`src/rtl/park_pkg.sv`:
```
// Shared parking-timer definitions: FSM states, timer range and the build-time wrap-counter switch.
// PARK_WRAP_COUNT_EN enables per-slot wrap counters so stays longer than one timer period bill correctly.
package park_pkg;
  localparam int              TMR_W     = 10;
  localparam logic [TMR_W-1:0] TIMER_MAX = 10'd999;
  localparam int              PERIOD    = 1000;

  typedef enum logic [1:0] {IDLE, DIFF, FEE, DONE} state_e;

`ifdef PARK_WRAP_COUNT_EN
  localparam bit WRAP_EN = 1'b1;
`else
  localparam bit WRAP_EN = 1'b0;
`endif
endpackage

```
`src/rtl/park_slot_regs.sv`:
```
// Per-slot occupancy, entry timestamp and (with PARK_WRAP_COUNT_EN) timer-wrap counter.
// Entry to an occupied slot is rejected; exits clear occupancy via clr_req.
module park_slot_regs
  import park_pkg::*;
#(
  parameter int NUM_SLOTS = 4,
  parameter int SLOT_W    = 2
`ifdef PARK_WRAP_COUNT_EN
  , parameter int WRAP_W  = 4
`endif
) (
  input  logic                             clk,
  input  logic                             reset,
  input  logic [TMR_W-1:0]                 timer_count,
  input  logic                             entry_req,
  input  logic [SLOT_W-1:0]                entry_slot,
  input  logic                             clr_req,
  input  logic [SLOT_W-1:0]                clr_slot,
  output logic [NUM_SLOTS-1:0]             occupied,
  output logic [NUM_SLOTS-1:0][TMR_W-1:0]  stamp,
`ifdef PARK_WRAP_COUNT_EN
  output logic [NUM_SLOTS-1:0][WRAP_W-1:0] wraps,
`endif
  output logic                             entry_rej
);

  assign entry_rej = entry_req && occupied[entry_slot];

  for (genvar s = 0; s < NUM_SLOTS; s++) begin : g_slot
    logic             occ_q;
    logic [TMR_W-1:0] stamp_q;
    logic             hit;

    assign hit = entry_req && (entry_slot == SLOT_W'(s)) && !occ_q;

    always_ff @(posedge clk or posedge reset) begin
      if (reset) begin
        occ_q   <= 1'b0;
        stamp_q <= '0;
      end else if (hit) begin
        occ_q   <= 1'b1;
        stamp_q <= timer_count;
      end else if (clr_req && (clr_slot == SLOT_W'(s))) begin
        occ_q   <= 1'b0;
      end
    end

`ifdef PARK_WRAP_COUNT_EN
    logic [WRAP_W-1:0] wrap_q;

    // Occupancy only goes high after the entry edge, so the entry cycle never counts.
    always_ff @(posedge clk or posedge reset) begin
      if (reset)
        wrap_q <= '0;
      else if (hit)
        wrap_q <= '0;
      else if (occ_q && (timer_count == TIMER_MAX) && (wrap_q != '1))
        wrap_q <= wrap_q + 1'b1;
    end

    assign wraps[s] = wrap_q;
`endif

    assign occupied[s] = occ_q;
    assign stamp[s]    = stamp_q;
  end

endmodule

```
`src/rtl/parking_fee_calc.sv`:
```
// Parking fee calculator: stamps entries, and on exit computes elapsed ticks and an iterative fee.
// PARK_WRAP_COUNT_EN widens duration to cover multiple timer periods.
module parking_fee_calc
  import park_pkg::*;
#(
  parameter int NUM_SLOTS      = 4,
  parameter int SLOT_W         = 2,
  parameter int TICKS_PER_UNIT = 100,
  parameter int RATE           = 5,
  parameter int FEE_W          = 12,
  parameter int WRAP_W         = 4,
  // derived from the build; do not override
  parameter int DUR_W          = TMR_W + (WRAP_EN ? WRAP_W : 0)
) (
  input  logic                 clk,
  input  logic                 reset,
  input  logic [TMR_W-1:0]     timer_count,
  input  logic                 entry_req,
  input  logic [SLOT_W-1:0]    entry_slot,
  input  logic                 exit_req,
  input  logic [SLOT_W-1:0]    exit_slot,
  output logic [NUM_SLOTS-1:0] occupied,
  output logic                 busy,
  output logic                 done,
  output logic [SLOT_W-1:0]    done_slot,
  output logic [DUR_W-1:0]     duration,
  output logic [FEE_W-1:0]     fee,
  output logic                 err
);

  state_e                            state_q;
  logic [SLOT_W-1:0]                 slot_q, done_slot_q;
  logic [TMR_W-1:0]                  now_q, stamp_lat_q;
  logic [DUR_W-1:0]                  d_q, rem_q, dur_q;
  logic [DUR_W-1:0]                  diff_d, rem_d;
  logic [FEE_W-1:0]                  acc_q, fee_q, acc_d;
  logic                              busy_q, done_q, err_q;
  logic                              exit_ok, entry_rej;
  logic [NUM_SLOTS-1:0][TMR_W-1:0]   stamp;
`ifdef PARK_WRAP_COUNT_EN
  logic [NUM_SLOTS-1:0][WRAP_W-1:0]  wraps;
  logic [WRAP_W-1:0]                 wrap_lat_q;
`endif

  assign exit_ok = exit_req && (state_q == IDLE) && occupied[exit_slot];

  park_slot_regs #(
    .NUM_SLOTS (NUM_SLOTS),
    .SLOT_W    (SLOT_W)
`ifdef PARK_WRAP_COUNT_EN
    , .WRAP_W  (WRAP_W)
`endif
  ) u_slots (
    .clk         (clk),
    .reset       (reset),
    .timer_count (timer_count),
    .entry_req   (entry_req),
    .entry_slot  (entry_slot),
    .clr_req     (exit_ok),
    .clr_slot    (exit_slot),
    .occupied    (occupied),
    .stamp       (stamp),
`ifdef PARK_WRAP_COUNT_EN
    .wraps       (wraps),
`endif
    .entry_rej   (entry_rej)
  );

  always_comb begin
    diff_d = '0;
    if (now_q >= stamp_lat_q)
      diff_d = DUR_W'(now_q - stamp_lat_q);
    else
      diff_d = DUR_W'({1'b0, now_q} + (TMR_W+1)'(PERIOD) - {1'b0, stamp_lat_q});
`ifdef PARK_WRAP_COUNT_EN
    // Each counted wrap is one full period; a "now<stamp" stay already contains one of them.
    diff_d = diff_d + DUR_W'(wrap_lat_q) * DUR_W'(PERIOD);
    if (now_q < stamp_lat_q)
      diff_d = diff_d - DUR_W'(PERIOD);
`endif
  end

  always_comb begin
    rem_d = (rem_q > DUR_W'(TICKS_PER_UNIT)) ? rem_q - DUR_W'(TICKS_PER_UNIT) : '0;
    acc_d = (acc_q > {FEE_W{1'b1}} - FEE_W'(RATE)) ? {FEE_W{1'b1}} : acc_q + FEE_W'(RATE);
  end

  always_ff @(posedge clk or posedge reset) begin
    if (reset) begin
      state_q     <= IDLE;
      slot_q      <= '0;
      done_slot_q <= '0;
      now_q       <= '0;
      stamp_lat_q <= '0;
      d_q         <= '0;
      rem_q       <= '0;
      dur_q       <= '0;
      acc_q       <= '0;
      fee_q       <= '0;
      busy_q      <= 1'b0;
      done_q      <= 1'b0;
      err_q       <= 1'b0;
`ifdef PARK_WRAP_COUNT_EN
      wrap_lat_q  <= '0;
`endif
    end else begin
      done_q <= 1'b0;
      err_q  <= entry_rej || (exit_req && !exit_ok);
      case (state_q)
        IDLE: if (exit_ok) begin
          // Latch the slot's record now: the wrap counter may still tick on this edge.
          slot_q      <= exit_slot;
          now_q       <= timer_count;
          stamp_lat_q <= stamp[exit_slot];
`ifdef PARK_WRAP_COUNT_EN
          wrap_lat_q  <= wraps[exit_slot];
`endif
          busy_q      <= 1'b1;
          state_q     <= DIFF;
        end
        DIFF: begin
          d_q     <= diff_d;
          rem_q   <= diff_d;
          acc_q   <= '0;
          state_q <= FEE;
        end
        FEE: begin
          if (rem_q == '0) begin
            state_q <= DONE;
          end else begin
            rem_q <= rem_d;
            acc_q <= acc_d;
          end
        end
        DONE: begin
          done_q      <= 1'b1;
          dur_q       <= d_q;
          fee_q       <= acc_q;
          done_slot_q <= slot_q;
          busy_q      <= 1'b0;
          state_q     <= IDLE;
        end
        default: state_q <= IDLE;
      endcase
    end
  end

  assign busy      = busy_q;
  assign done      = done_q;
  assign done_slot = done_slot_q;
  assign duration  = dur_q;
  assign fee       = fee_q;
  assign err       = err_q;

endmodule

```
`config.mk`:
```
export PLATFORM = ihp-sg13g2
export DESIGN_NAME = parking_fee_calc
export DESIGN_NICKNAME = d
export VERILOG_FILES = /design/src/rtl/park_pkg.sv /design/src/rtl/park_slot_regs.sv /design/src/rtl/parking_fee_calc.sv
export SDC_FILE = /design/constraint.sdc
export NUM_CORES = 1
export LEC_CHECK = 0
export ABC_CLOCK_PERIOD_IN_PS = 3000
export BUFFER_PORTS_ARGS = -buffer_cell sg13g2_buf_4
export CAP_MARGIN = 20
export CORE_MARGIN = 22
export CORE_UTILIZATION = 35
export CTS_CLUSTER_DIAMETER = 30
export DETAILED_ROUTE_END_ITERATION = 6
export HOLD_SLACK_MARGIN = 0.06
export PLACE_DENSITY = 0.57
export SLEW_MARGIN = 20
export SYNTH_ARGS = -nofsm -noshare
export SYNTH_HDL_FRONTEND = slang
export SYNTH_SLANG_ARGS = --single-unit
export TNS_END_PERCENT = 100
```
`constraint.sdc`:
```
create_clock -name clk -period 3 [get_ports clk]
set_input_delay 0.6 -clock clk [delete_from_list [all_inputs] [get_ports clk]]
set_output_delay 0.6 -clock clk [all_outputs]
set_load 0.05 [all_outputs]
```
==> impl_metrics.yaml, run 1 <==
run_status:
  outcome: "complete, but fails checks"
  violations: "fanout limit"
finish:
  multi_input_area_um2: 5233
  nNetsFinal: 764
  n_fill_cell: 1983
  postLayoutCoreUtil_pct: 42.23
  syn_to_final_growth_pct: 17.56
  n_antenna_cell: 0
  regArea_um2: 6222
  drive_gt1_share_pct: 14.09
floorplan:
  die_y_um: 229.8
  start_util_pct: 35.92
  nWellTaps: 0
  die_x_um: 229.8
  io_pins: 49
  std_cell_rows: 48
  die-area_um2: 52790
  core_um2: 33620
synth:
  synth.top_cell.area_share_pct: 51.52
  synth_warnings: 1
  yosys-top-cells-count: "dfrbpq_1, mux2_1, o21ai_1"
  synth.avg_cell_area_um2: 18.81
  syn-cell-area_um2: 12080
  synth_cells: 642
  synth_area_leader_cell: "dfrbpq_1"
  synth_area_leaders: "dfrbpq_1, mux2_1, o21ai_1"
  synth_most_common_cell: "dfrbpq_1"
  seq_area_frac_synth_pct: 51.52
  ys_seq_elements: 127
  synthFlopType: "dfrbpq_1"
  yosysUniqueCellTypes: 37
  synth_fp_nets: 660
timing:
  slew_headroom_pct: 75.58
  setup_tns_ns: 0
  final_max_slew_viol_count: 0
  min_period_ns: 2.202
  skew_ns: 0.006242
  fmax_ghz: 0.4541
  hold_viol_final: 0
  worst_pin_slew_ns: 0.6123
  rsz0062_at_grt: "no"
  setup_viol_count_final: 0
  post-route-period-util_pct: 73.40
  drv_fanout: 1
clock_network:
  htreeDepth: 5
  clk_pin_slew_worst_paths_ns: 0.02
  cts_sinks: 127
  clk_latency_ns: 0.37
  postCtsSetupBuffers: 0
  cts_hold_buffers: 0
  cts_resized: 0
  cts_buffers: 49
  cts_tree: "done"
  ctsRootBufferMaster: "buf_8"
  ctsLongestPathBuffers: 3
place:
  numPortBuffers: 48
  gp_congestion: 0.4969
  detailed_place_hpwl_um: 16470
detailed_routing:
  vias: 5018
  drc: 0
  wl_um: 21600
  drtAntennaViolNets: 0
  vias_per_cell: 6.736
  dr.first_iter.drc_count: 236
  avgRoutedWirePerCell_um: 28.99
  drt_pre_antenna_iters: 4
grt:
  grt_overflow_total: 0
  grt_max_degree: 17
  busiest_layer: "Metal2"
  grt.metal3_usage_pct: 9.469
  grt_use_total_pct: 5.627
  antenna_found_initial: 0
  grt_pass1_vias: 5266
  use_metal2_pct: 13.45
  grt_pass1_wl_um: 34290
  grtUsagemetal4_pct: 0.008452
setup_path:
  crit_path_end_kind: "flip-flop"
  crit_required_ns: 3.25
  crit_type: "flip-flop to flip-flop"
  cp.arrival_ns: 2.45
  cp-start-kind: "flip-flop"
  crit_fanout: 8
power_and_ir_drop:
  ir_worst_vdd_v: 0.007296
  finalPower_mw: 8.492
  powerDensity_nw_per_um2: 598.1
  p_leak_nw: 1318
worst_hold_path:
  hp-class: "flip-flop to flip-flop"
run:
  cap_violations: 0
==> cell usage in the layout, fill, tap and decap left out, types with 9 or more instances in the layout <==
master    netlist  final
nor2_1         45     45
nand2_1        43     43
a21o_1         16     16
buf_8           5     33
buf_4           4     48
inv_1          28     29
mux2_1         80     80
nand4_1         9      9
a22oi_1        10     10
mux4_1         12     12
nor2b_1        15     15
nand2b_1       16     16
buf_1          32     52
buf_16          0     16
nand3_1        12     12
nor4_1          9      9
o21ai_1        61     61
nor3_1         23     23
a221oi_1       13     13
dfrbpq_1      127    127
and2_1          9      9
a21oi_1        26     26
==> path summary, 6_finish.rpt <==
| check | startpoint | to | slack [ns] | depth (start not counted) |
|---|---|---|---|---|
| worst max-delay path | stamp_lat_q[2] | d_q[7] | 0.80 | 10 |
| worst min-delay path | fee[11] | fee[11] | 0.28 | 2 |
| worst max register to register | stamp_lat_q[2] | d_q[7] | 0.80 | 10 |
| worst min register to register | fee[11] | fee[11] | 0.28 | 2 |
| max in group asynchronous | reset | u_slots.g_slot[3].stamp_q[8] | 1.64 | 5 |
| min in group asynchronous | reset | slot_q[1] | 0.58 | 2 |
==> per-stage QoR <==
stage | worst slack (ns) | cells | instance area (µm²) | hold WS [ns]
after floorplan | 0.01985 | 642 | 12080 | 0.2626
after global placement | 0.9396 | 695 | 12690 | 0.2789
after detailed placement | 0.8347 | 695 | 12690 | 0.2793
after CTS | 0.8043 | 745 | 14200 | 0.2865
after global routing | 0.6010 | 745 | 14200 | 0.3064
final | 0.7980 | 745 | 14200 | 0.2841
==> layer usage <==
metal	part of all wire, %	routed length (µm)
Metal2	52	11160
Metal3	47	10060
Metal4	1.8	383
Metal5	0	0
==> kinds of logic (layout without fill, tap and decap cells) <==
kind of cell           Yosys count  count (layout)  share of synthesized area, %
multiplexers                    92              92                         15.81
flip-flops                     127             127                         51.52
buffers and inverters           76             179                         5.153
AND/OR/NAND/NOR                211             211                         15.64
XOR/XNOR                         9               9                         1.082
AO/OA/AOI/OAI                  127             127                         10.80
==> worst max-delay path, cell delays in order (launching register included) <==
cell	delay, ns
dfrbpq_1	0.21
nor2b_1	0.22
nor3_1	0.09
a221oi_1	0.39
o21ai_1	0.24
a21oi_2	0.21
a221oi_1	0.19
buf_1	0.18
nor3_1	0.14
mux2_1	0.14
or4_1	0.09
==> registers in the layout, indices dropped and copies added (netlist names) <==
register	cells
rem_q	10
fee	12
state_q	2
u_slots.g_slot.occ_q	4
d_q	10
stamp_lat_q	10
u_slots.g_slot.stamp_q	40
slot_q	2
busy	1
duration	10
acc_q	12
done_slot	2
now_q	10
err	1
done	1
==> cell type report <==
type                            instances  share of cell area [%]
Sequential cell                       127                   43.82
Inverter                               29                   1.125
Clock inverter                          1                 0.03834
Multi-Input combinational cell        439                   36.86
Clock buffer                           49                   10.59
Timing Repair Buffer                  100                   7.565
==> power by group <==
group / switching, mW / total [mW] / internal (mW)
registers: 0.343 / 3.67 / 3.33
clock network: 0.613 / 2.19 / 1.58
logic: 1.48 / 2.63 / 1.14
No activity file was read; power rests on OpenSTA's default activity.
==> run 2: changes to the inputs <==
--- a/config.mk
+++ b/config.mk
@@ -5,7 +5,7 @@
 export SDC_FILE = /design/constraint.sdc
 export NUM_CORES = 1
 export LEC_CHECK = 0
-export ABC_CLOCK_PERIOD_IN_PS = 3000
+export ABC_CLOCK_PERIOD_IN_PS = 1890
 export BUFFER_PORTS_ARGS = -buffer_cell sg13g2_buf_4
 export CAP_MARGIN = 20
 export CORE_MARGIN = 22
==> constraint.sdc (replaced) <==
create_clock -name clk -period 1.89 [get_ports clk]
set_input_delay 0.378 -clock clk [delete_from_list [all_inputs] [get_ports clk]]
set_output_delay 0.378 -clock clk [all_outputs]
set_load 0.05 [all_outputs]
==> run 2 against run 1 <==
  * Largest cell class unchanged
  * Via count is 3.3% higher
  * Wire length is 2.6% higher
  * Clock skew about the same
  * The run still ends with fanout limit unresolved
==> impl_metrics.yaml, run 2 (synthesis gave the netlist of run 1 again) <==
detailed_routing:
  wl_um: 22170
  drtAntennaViolNets: 0
  drc: 0
  dr.first_iter.drc_count: 239
  drt_pre_antenna_iters: 4
  vias: 5185
  avgRoutedWirePerCell_um: 28.28
  vias_per_cell: 6.614
clock_network:
  clk_latency_ns: 0.37
  cts_buffers: 49
  cts_tree: "done"
  ctsLongestPathBuffers: 3
  ctsRootBufferMaster: "buf_8"
  htreeDepth: 5
  cts_sinks: 127
  clk_pin_slew_worst_paths_ns: 0.02
place:
  numPortBuffers: 48
  detailed_place_hpwl_um: 16870
  gp_congestion: 0.4986
  pre_cts_slack_ns: 0.04574
  place_area_um2: 12890
timing:
  min_period_ns: 1.835
  drv_fanout: 1
  setup_tns_ns: 0
  slew_headroom_pct: 86.89
  hold_viol_final: 0
  rsz0062_at_grt: "yes"
  post-route-period-util_pct: 97.07
  final_max_slew_viol_count: 0
  fin_ws_ns: 0.05542
  fmax_ghz: 0.5451
  skew_ns: 0.006289
  setup_viol_count_final: 0
  worst_pin_slew_ns: 0.3286
floorplan:
  die-area_um2: 52790
  io_pins: 49
  die_x_um: 229.8
  nWellTaps: 0
  start_util_pct: 35.92
  die_y_um: 229.8
  std_cell_rows: 48
  core_um2: 33620
setup_path:
  crit_fanout: 8
  crit_path_end_kind: "flip-flop"
  crit_type: "flip-flop to flip-flop"
  cp-start-kind: "flip-flop"
  cp.arrival_ns: 2.08
  r2r_slack_ns: 0.06
  ff2ff_path_depth: 10
  crit_required_ns: 2.13
power_and_ir_drop:
  p_leak_nw: 1297
  ir_worst_vdd_v: 0.008030
  finalPower_mw: 13.78
  powerDensity_nw_per_um2: 948.2
grt:
  grt_pass1_vias: 5365
  grt_use_total_pct: 5.706
  grt_overflow_total: 0
  grt_max_degree: 17
  grt_pass1_wl_um: 34810
  antenna_found_initial: 0
finish:
  final_cell_mix: "dfrbpq_1, buf_1, mux2_1, o21ai_1, buf_4"
  postLayoutCoreUtil_pct: 43.24
  nNetsFinal: 803
  largest-register: "u_slots.g_slot.stamp_q"
  n_fill_cell: 1989
  final_common_cell: "dfrbpq_1"
  drive_gt1_share_pct: 15.82
  largest_register_ffs: 40
  syn_to_final_growth_pct: 20.37
  n_antenna_cell: 0
  design_area_um2: 14540
run:
  cap_violations: 0
run_status:
  outcome: "complete, but fails checks"
  violations: "fanout limit"
worst_hold_path:
  hold_depth: 3
  hp-class: "input port to flip-flop"
==> run 2: layer usage <==
layer   track usage [%]  routed length (µm)  up-vias
Metal5                0                   0        -
Metal4                0                 369        0
Metal1                -                   -     2690
Metal3            9.522               10300       87
Metal2            13.75               11500     2408
==> run 2: what timing repair did <==
item | in CTS | in global routing
hold buffers | 0 | 0
setup buffers | 0 | 13
endpoints found under the setup margin | 0 | 12
resized for setup | 0 | 11
endpoints found under the hold margin | 0 | 0
==> run 2: per-stage QoR <==
stage	hold slack [ns]	instances
after CTS	0.1725	771
after detailed placement	0.2802	721
after floorplan	0.2626	642
final	0.1902	784
after global placement	0.2727	721
after global routing	0.1780	784
==> run 2: final timing paths <==
path	endpoint	from
worst max register to register	d_q[8]	now_q[1]
max in group asynchronous	u_slots.g_slot[0].stamp_q[9]	reset
worst min register to register	d_q[5]	d_q[5]
worst max-delay path	d_q[8]	now_q[1]
worst min-delay path	now_q[6]	timer_count[6]
min in group asynchronous	slot_q[1]	reset
==> run 2: layout make-up <==
cell class / instances / area [µm²] / share of cell area, %
sequential: 127 / 6227 / 42.84
multi-input combinational: 439 / 5265 / 36.22
clock buffer: 49 / 1504 / 10.35
timing repair buffer: 139 / 1374 / 9.448
inverter: 29 / 161.5 / 1.111
clock inverter: 1 / 5.443 / 0.03744
==> run 2: worst max-delay path: stages (launching register included) <==
cell and delay [ns]:
dfrbpq_2 0.20, nor2b_2 0.14, or2_1 0.10, a221oi_1 0.15, o21ai_1 0.20, a21oi_2 0.10, a221oi_1 0.23, buf_2 0.19
nor4_1 0.06, mux2_1 0.14, or4_1 0.20
==> run 2: report_power, final <==
| group | internal (mW) | switching [mW] |
|---|---|---|
| Combinational | 1.99 | 2.46 |
| Sequential | 5.29 | 0.554 |
| Clock | 2.50 | 0.981 |
==> run 3: changes to the inputs <==
--- a/config.mk
+++ b/config.mk
@@ -5,7 +5,7 @@
 export SDC_FILE = /design/constraint.sdc
 export NUM_CORES = 1
 export LEC_CHECK = 0
-export ABC_CLOCK_PERIOD_IN_PS = 1890
+export ABC_CLOCK_PERIOD_IN_PS = 2200
 export BUFFER_PORTS_ARGS = -buffer_cell sg13g2_buf_4
 export CAP_MARGIN = 20
 export CORE_MARGIN = 22
@@ -13,7 +13,7 @@
 export CTS_CLUSTER_DIAMETER = 30
 export DETAILED_ROUTE_END_ITERATION = 6
 export HOLD_SLACK_MARGIN = 0.06
-export PLACE_DENSITY = 0.57
+export PLACE_DENSITY = 0.55
 export SLEW_MARGIN = 20
 export SYNTH_ARGS = -nofsm -noshare
 export SYNTH_HDL_FRONTEND = slang
==> constraint.sdc (replaced) <==
create_clock -name clk -period 2.2 [get_ports clk]
set_input_delay 0.44 -clock clk [delete_from_list [all_inputs] [get_ports clk]]
set_output_delay 0.44 -clock clk [all_outputs]
set_load 0.05 [all_outputs]
==> run 3 against run 2 <==
  * The run still ends with fanout limit unresolved
  * First-iteration DRC count down 13%
  * Register-to-register slack better by 0.08 ns
  * Cell count down 3.4%
  * Count of clock-buffer cells in the layout unchanged
  * Worst hold slack better by 0.060 ns
  * Die area unchanged
  * Non-clock buffer count down 27
  * Clock power down 14%
  * Power down 16%
  * Combinational power down 19%
  * Maximum frequency down 11%
  * Largest power group unchanged
==> impl_metrics.yaml, run 3 (synthesis gave the netlist of run 1 again) <==
clock_network:
  cts_tree: "done"
  ctsLongestPathBuffers: 3
  ctsRootBufferMaster: "buf_8"
  clk_latency_ns: 0.37
  cts_buffers: 49
  cts_resized: 0
  clk_pin_slew_worst_paths_ns: 0.02
  cts_sinks: 127
  cts_hold_buffers: 0
  htreeDepth: 5
finish:
  final_cell_mix: "dfrbpq_1, mux2_1, o21ai_1, buf_1, buf_4"
  syn_to_final_growth_pct: 18.37
  n_antenna_cell: 0
  drive_gt1_share_pct: 14.66
  postLayoutCoreUtil_pct: 42.52
  largest_register_ffs: 40
  final_common_cell: "dfrbpq_1"
  n_fill_cell: 2003
  largest-register: "u_slots.g_slot.stamp_q"
  nNetsFinal: 776
floorplan:
  start_util_pct: 35.92
  die_y_um: 229.8
  nWellTaps: 0
  die_x_um: 229.8
  core_um2: 33620
  io_pins: 49
  die-area_um2: 52790
  std_cell_rows: 48
setup_path:
  crit_start: "stamp_lat_q[5]"
  ff2ff_path_depth: 10
  crit_fanout: 8
  crit_chain: "nand2b_2 > nand2_2 > or3_1 > o21ai_1 > a21oi_2 > a221oi_1 > buf_1 > nor3_1 > mux2_1 > or4_1"
  reg2reg_to: "d_q[7]"
  slowest_stage: "a221oi_1"
  crit_path_end_kind: "flip-flop"
  cpPeakStageDelay_ns: 0.26
  cp-start-kind: "flip-flop"
  crit_required_ns: 2.44
  crit_end: "d_q[7]"
  worstReg2RegStart: "stamp_lat_q[5]"
  cp.arrival_ns: 2.31
  crit_type: "flip-flop to flip-flop"
  r2r_slack_ns: 0.13
detailed_routing:
  avgRoutedWirePerCell_um: 28.56
  drtAntennaViolNets: 0
  dr.first_iter.drc_count: 209
  vias_per_cell: 6.559
  drc: 0
  vias: 4965
  drt_pre_antenna_iters: 4
  wl_um: 21620
place:
  gp_congestion: 0.4988
  detailed_place_hpwl_um: 16440
  pre_cts_slack_ns: 0.1089
  numPortBuffers: 48
timing:
  fmax_ghz: 0.4833
  min_period_ns: 2.069
  final_max_slew_viol_count: 0
  worst_pin_slew_ns: 0.3753
  fin_ws_ns: 0.1307
  skew_ns: 0.01337
  post-route-period-util_pct: 94.06
  drv_fanout: 1
  hold_viol_final: 0
  slew_headroom_pct: 85.03
  setup_viol_count_final: 0
grt:
  antenna_found_initial: 0
  grt_pass1_vias: 5225
  grt_overflow_total: 0
  grt_max_degree: 17
  grt_use_total_pct: 5.634
  grt_pass1_wl_um: 34430
run:
  cap_violations: 0
run_status:
  outcome: "complete, but fails checks"
  violations: "fanout limit"
worst_hold_path:
  hp-class: "input port to flip-flop"
power_and_ir_drop:
  ir_worst_vdd_v: 0.01759
  powerDensity_nw_per_um2: 812.6
  p_leak_nw: 1310
run 3: cell count changes in the layout (fill, tap and decap cells not counted), moves of 3 or more:
cell | before | now
buf_1 | 82 | 59
dfrbpq_2 | 3 | 0
buf_2 | 9 | 5
dfrbpq_1 | 124 | 127
run 3: final cells by class:
| cell class | instances | area, µm² | share of cell area, % |
|---|---|---|---|
| Clock buffer | 49 | 1504 | 10.52 |
| Clock inverter | 1 | 5.443 | 0.03808 |
| Inverter | 29 | 161.5 | 1.130 |
| Multi-Input combinational cell | 439 | 5233 | 36.60 |
| Sequential cell | 127 | 6222 | 43.52 |
| Timing Repair Buffer | 112 | 1170 | 8.186 |
run 3: critical path: cells and delay by family (launching register included):
family          cells  cell delay (ns)
compound gates      3             0.59
buf+inv             1             0.22
flops               1             0.24
mux                 1             0.14
simple gates        5             0.74
run 3: stage by stage:
stage	hold WS, ns	setup TNS, ns	area (µm²)	total power, mW	std cells
floorplan	0.2626	0	12080	7.788	642
global placement	0.2785	0	12780	8.583	706
detailed placement	0.2780	0	12780	8.652	706
CTS	0.2316	0	14290	11.69	756
global route	0.2149	-0.01296	14300	12.23	757
finish	0.2506	0	14300	11.62	757
run 3: how the worst min path moves through the flow:
stage	start	end	slack (ns)	cells after the start
2_1_floorplan	d_q[3]	d_q[3]	0.26	2
3_3_place_gp	d_q[5]	d_q[5]	0.28	2
3_5_place_dp	d_q[5]	d_q[5]	0.28	2
4_1_cts	timer_count[4]	now_q[4]	0.23	3
5_1_grt	timer_count[7]	now_q[7]	0.21	3
6_report	timer_count[5]	now_q[5]	0.25	3
run 3: report_power, final:
group | switching [mW] | internal, mW
clock network | 0.844 | 2.15
registers | 0.462 | 4.54
logic | 2.03 | 1.59
run 3: what timing repair did:
action,CTS,global route
setup endpoints to repair,0,8
setup buffers,0,1
endpoints found under the hold margin,0,0
run 3: metal layers:
layer	part of all wire (%)	vias up	GRT usage [%]	wire [µm]
Metal5	0	-	0	0
Metal4	1.3	0	0	273
Metal3	46	61	9.482	10030
Metal2	52	2271	13.47	11320
Metal1	-	2633	-	-
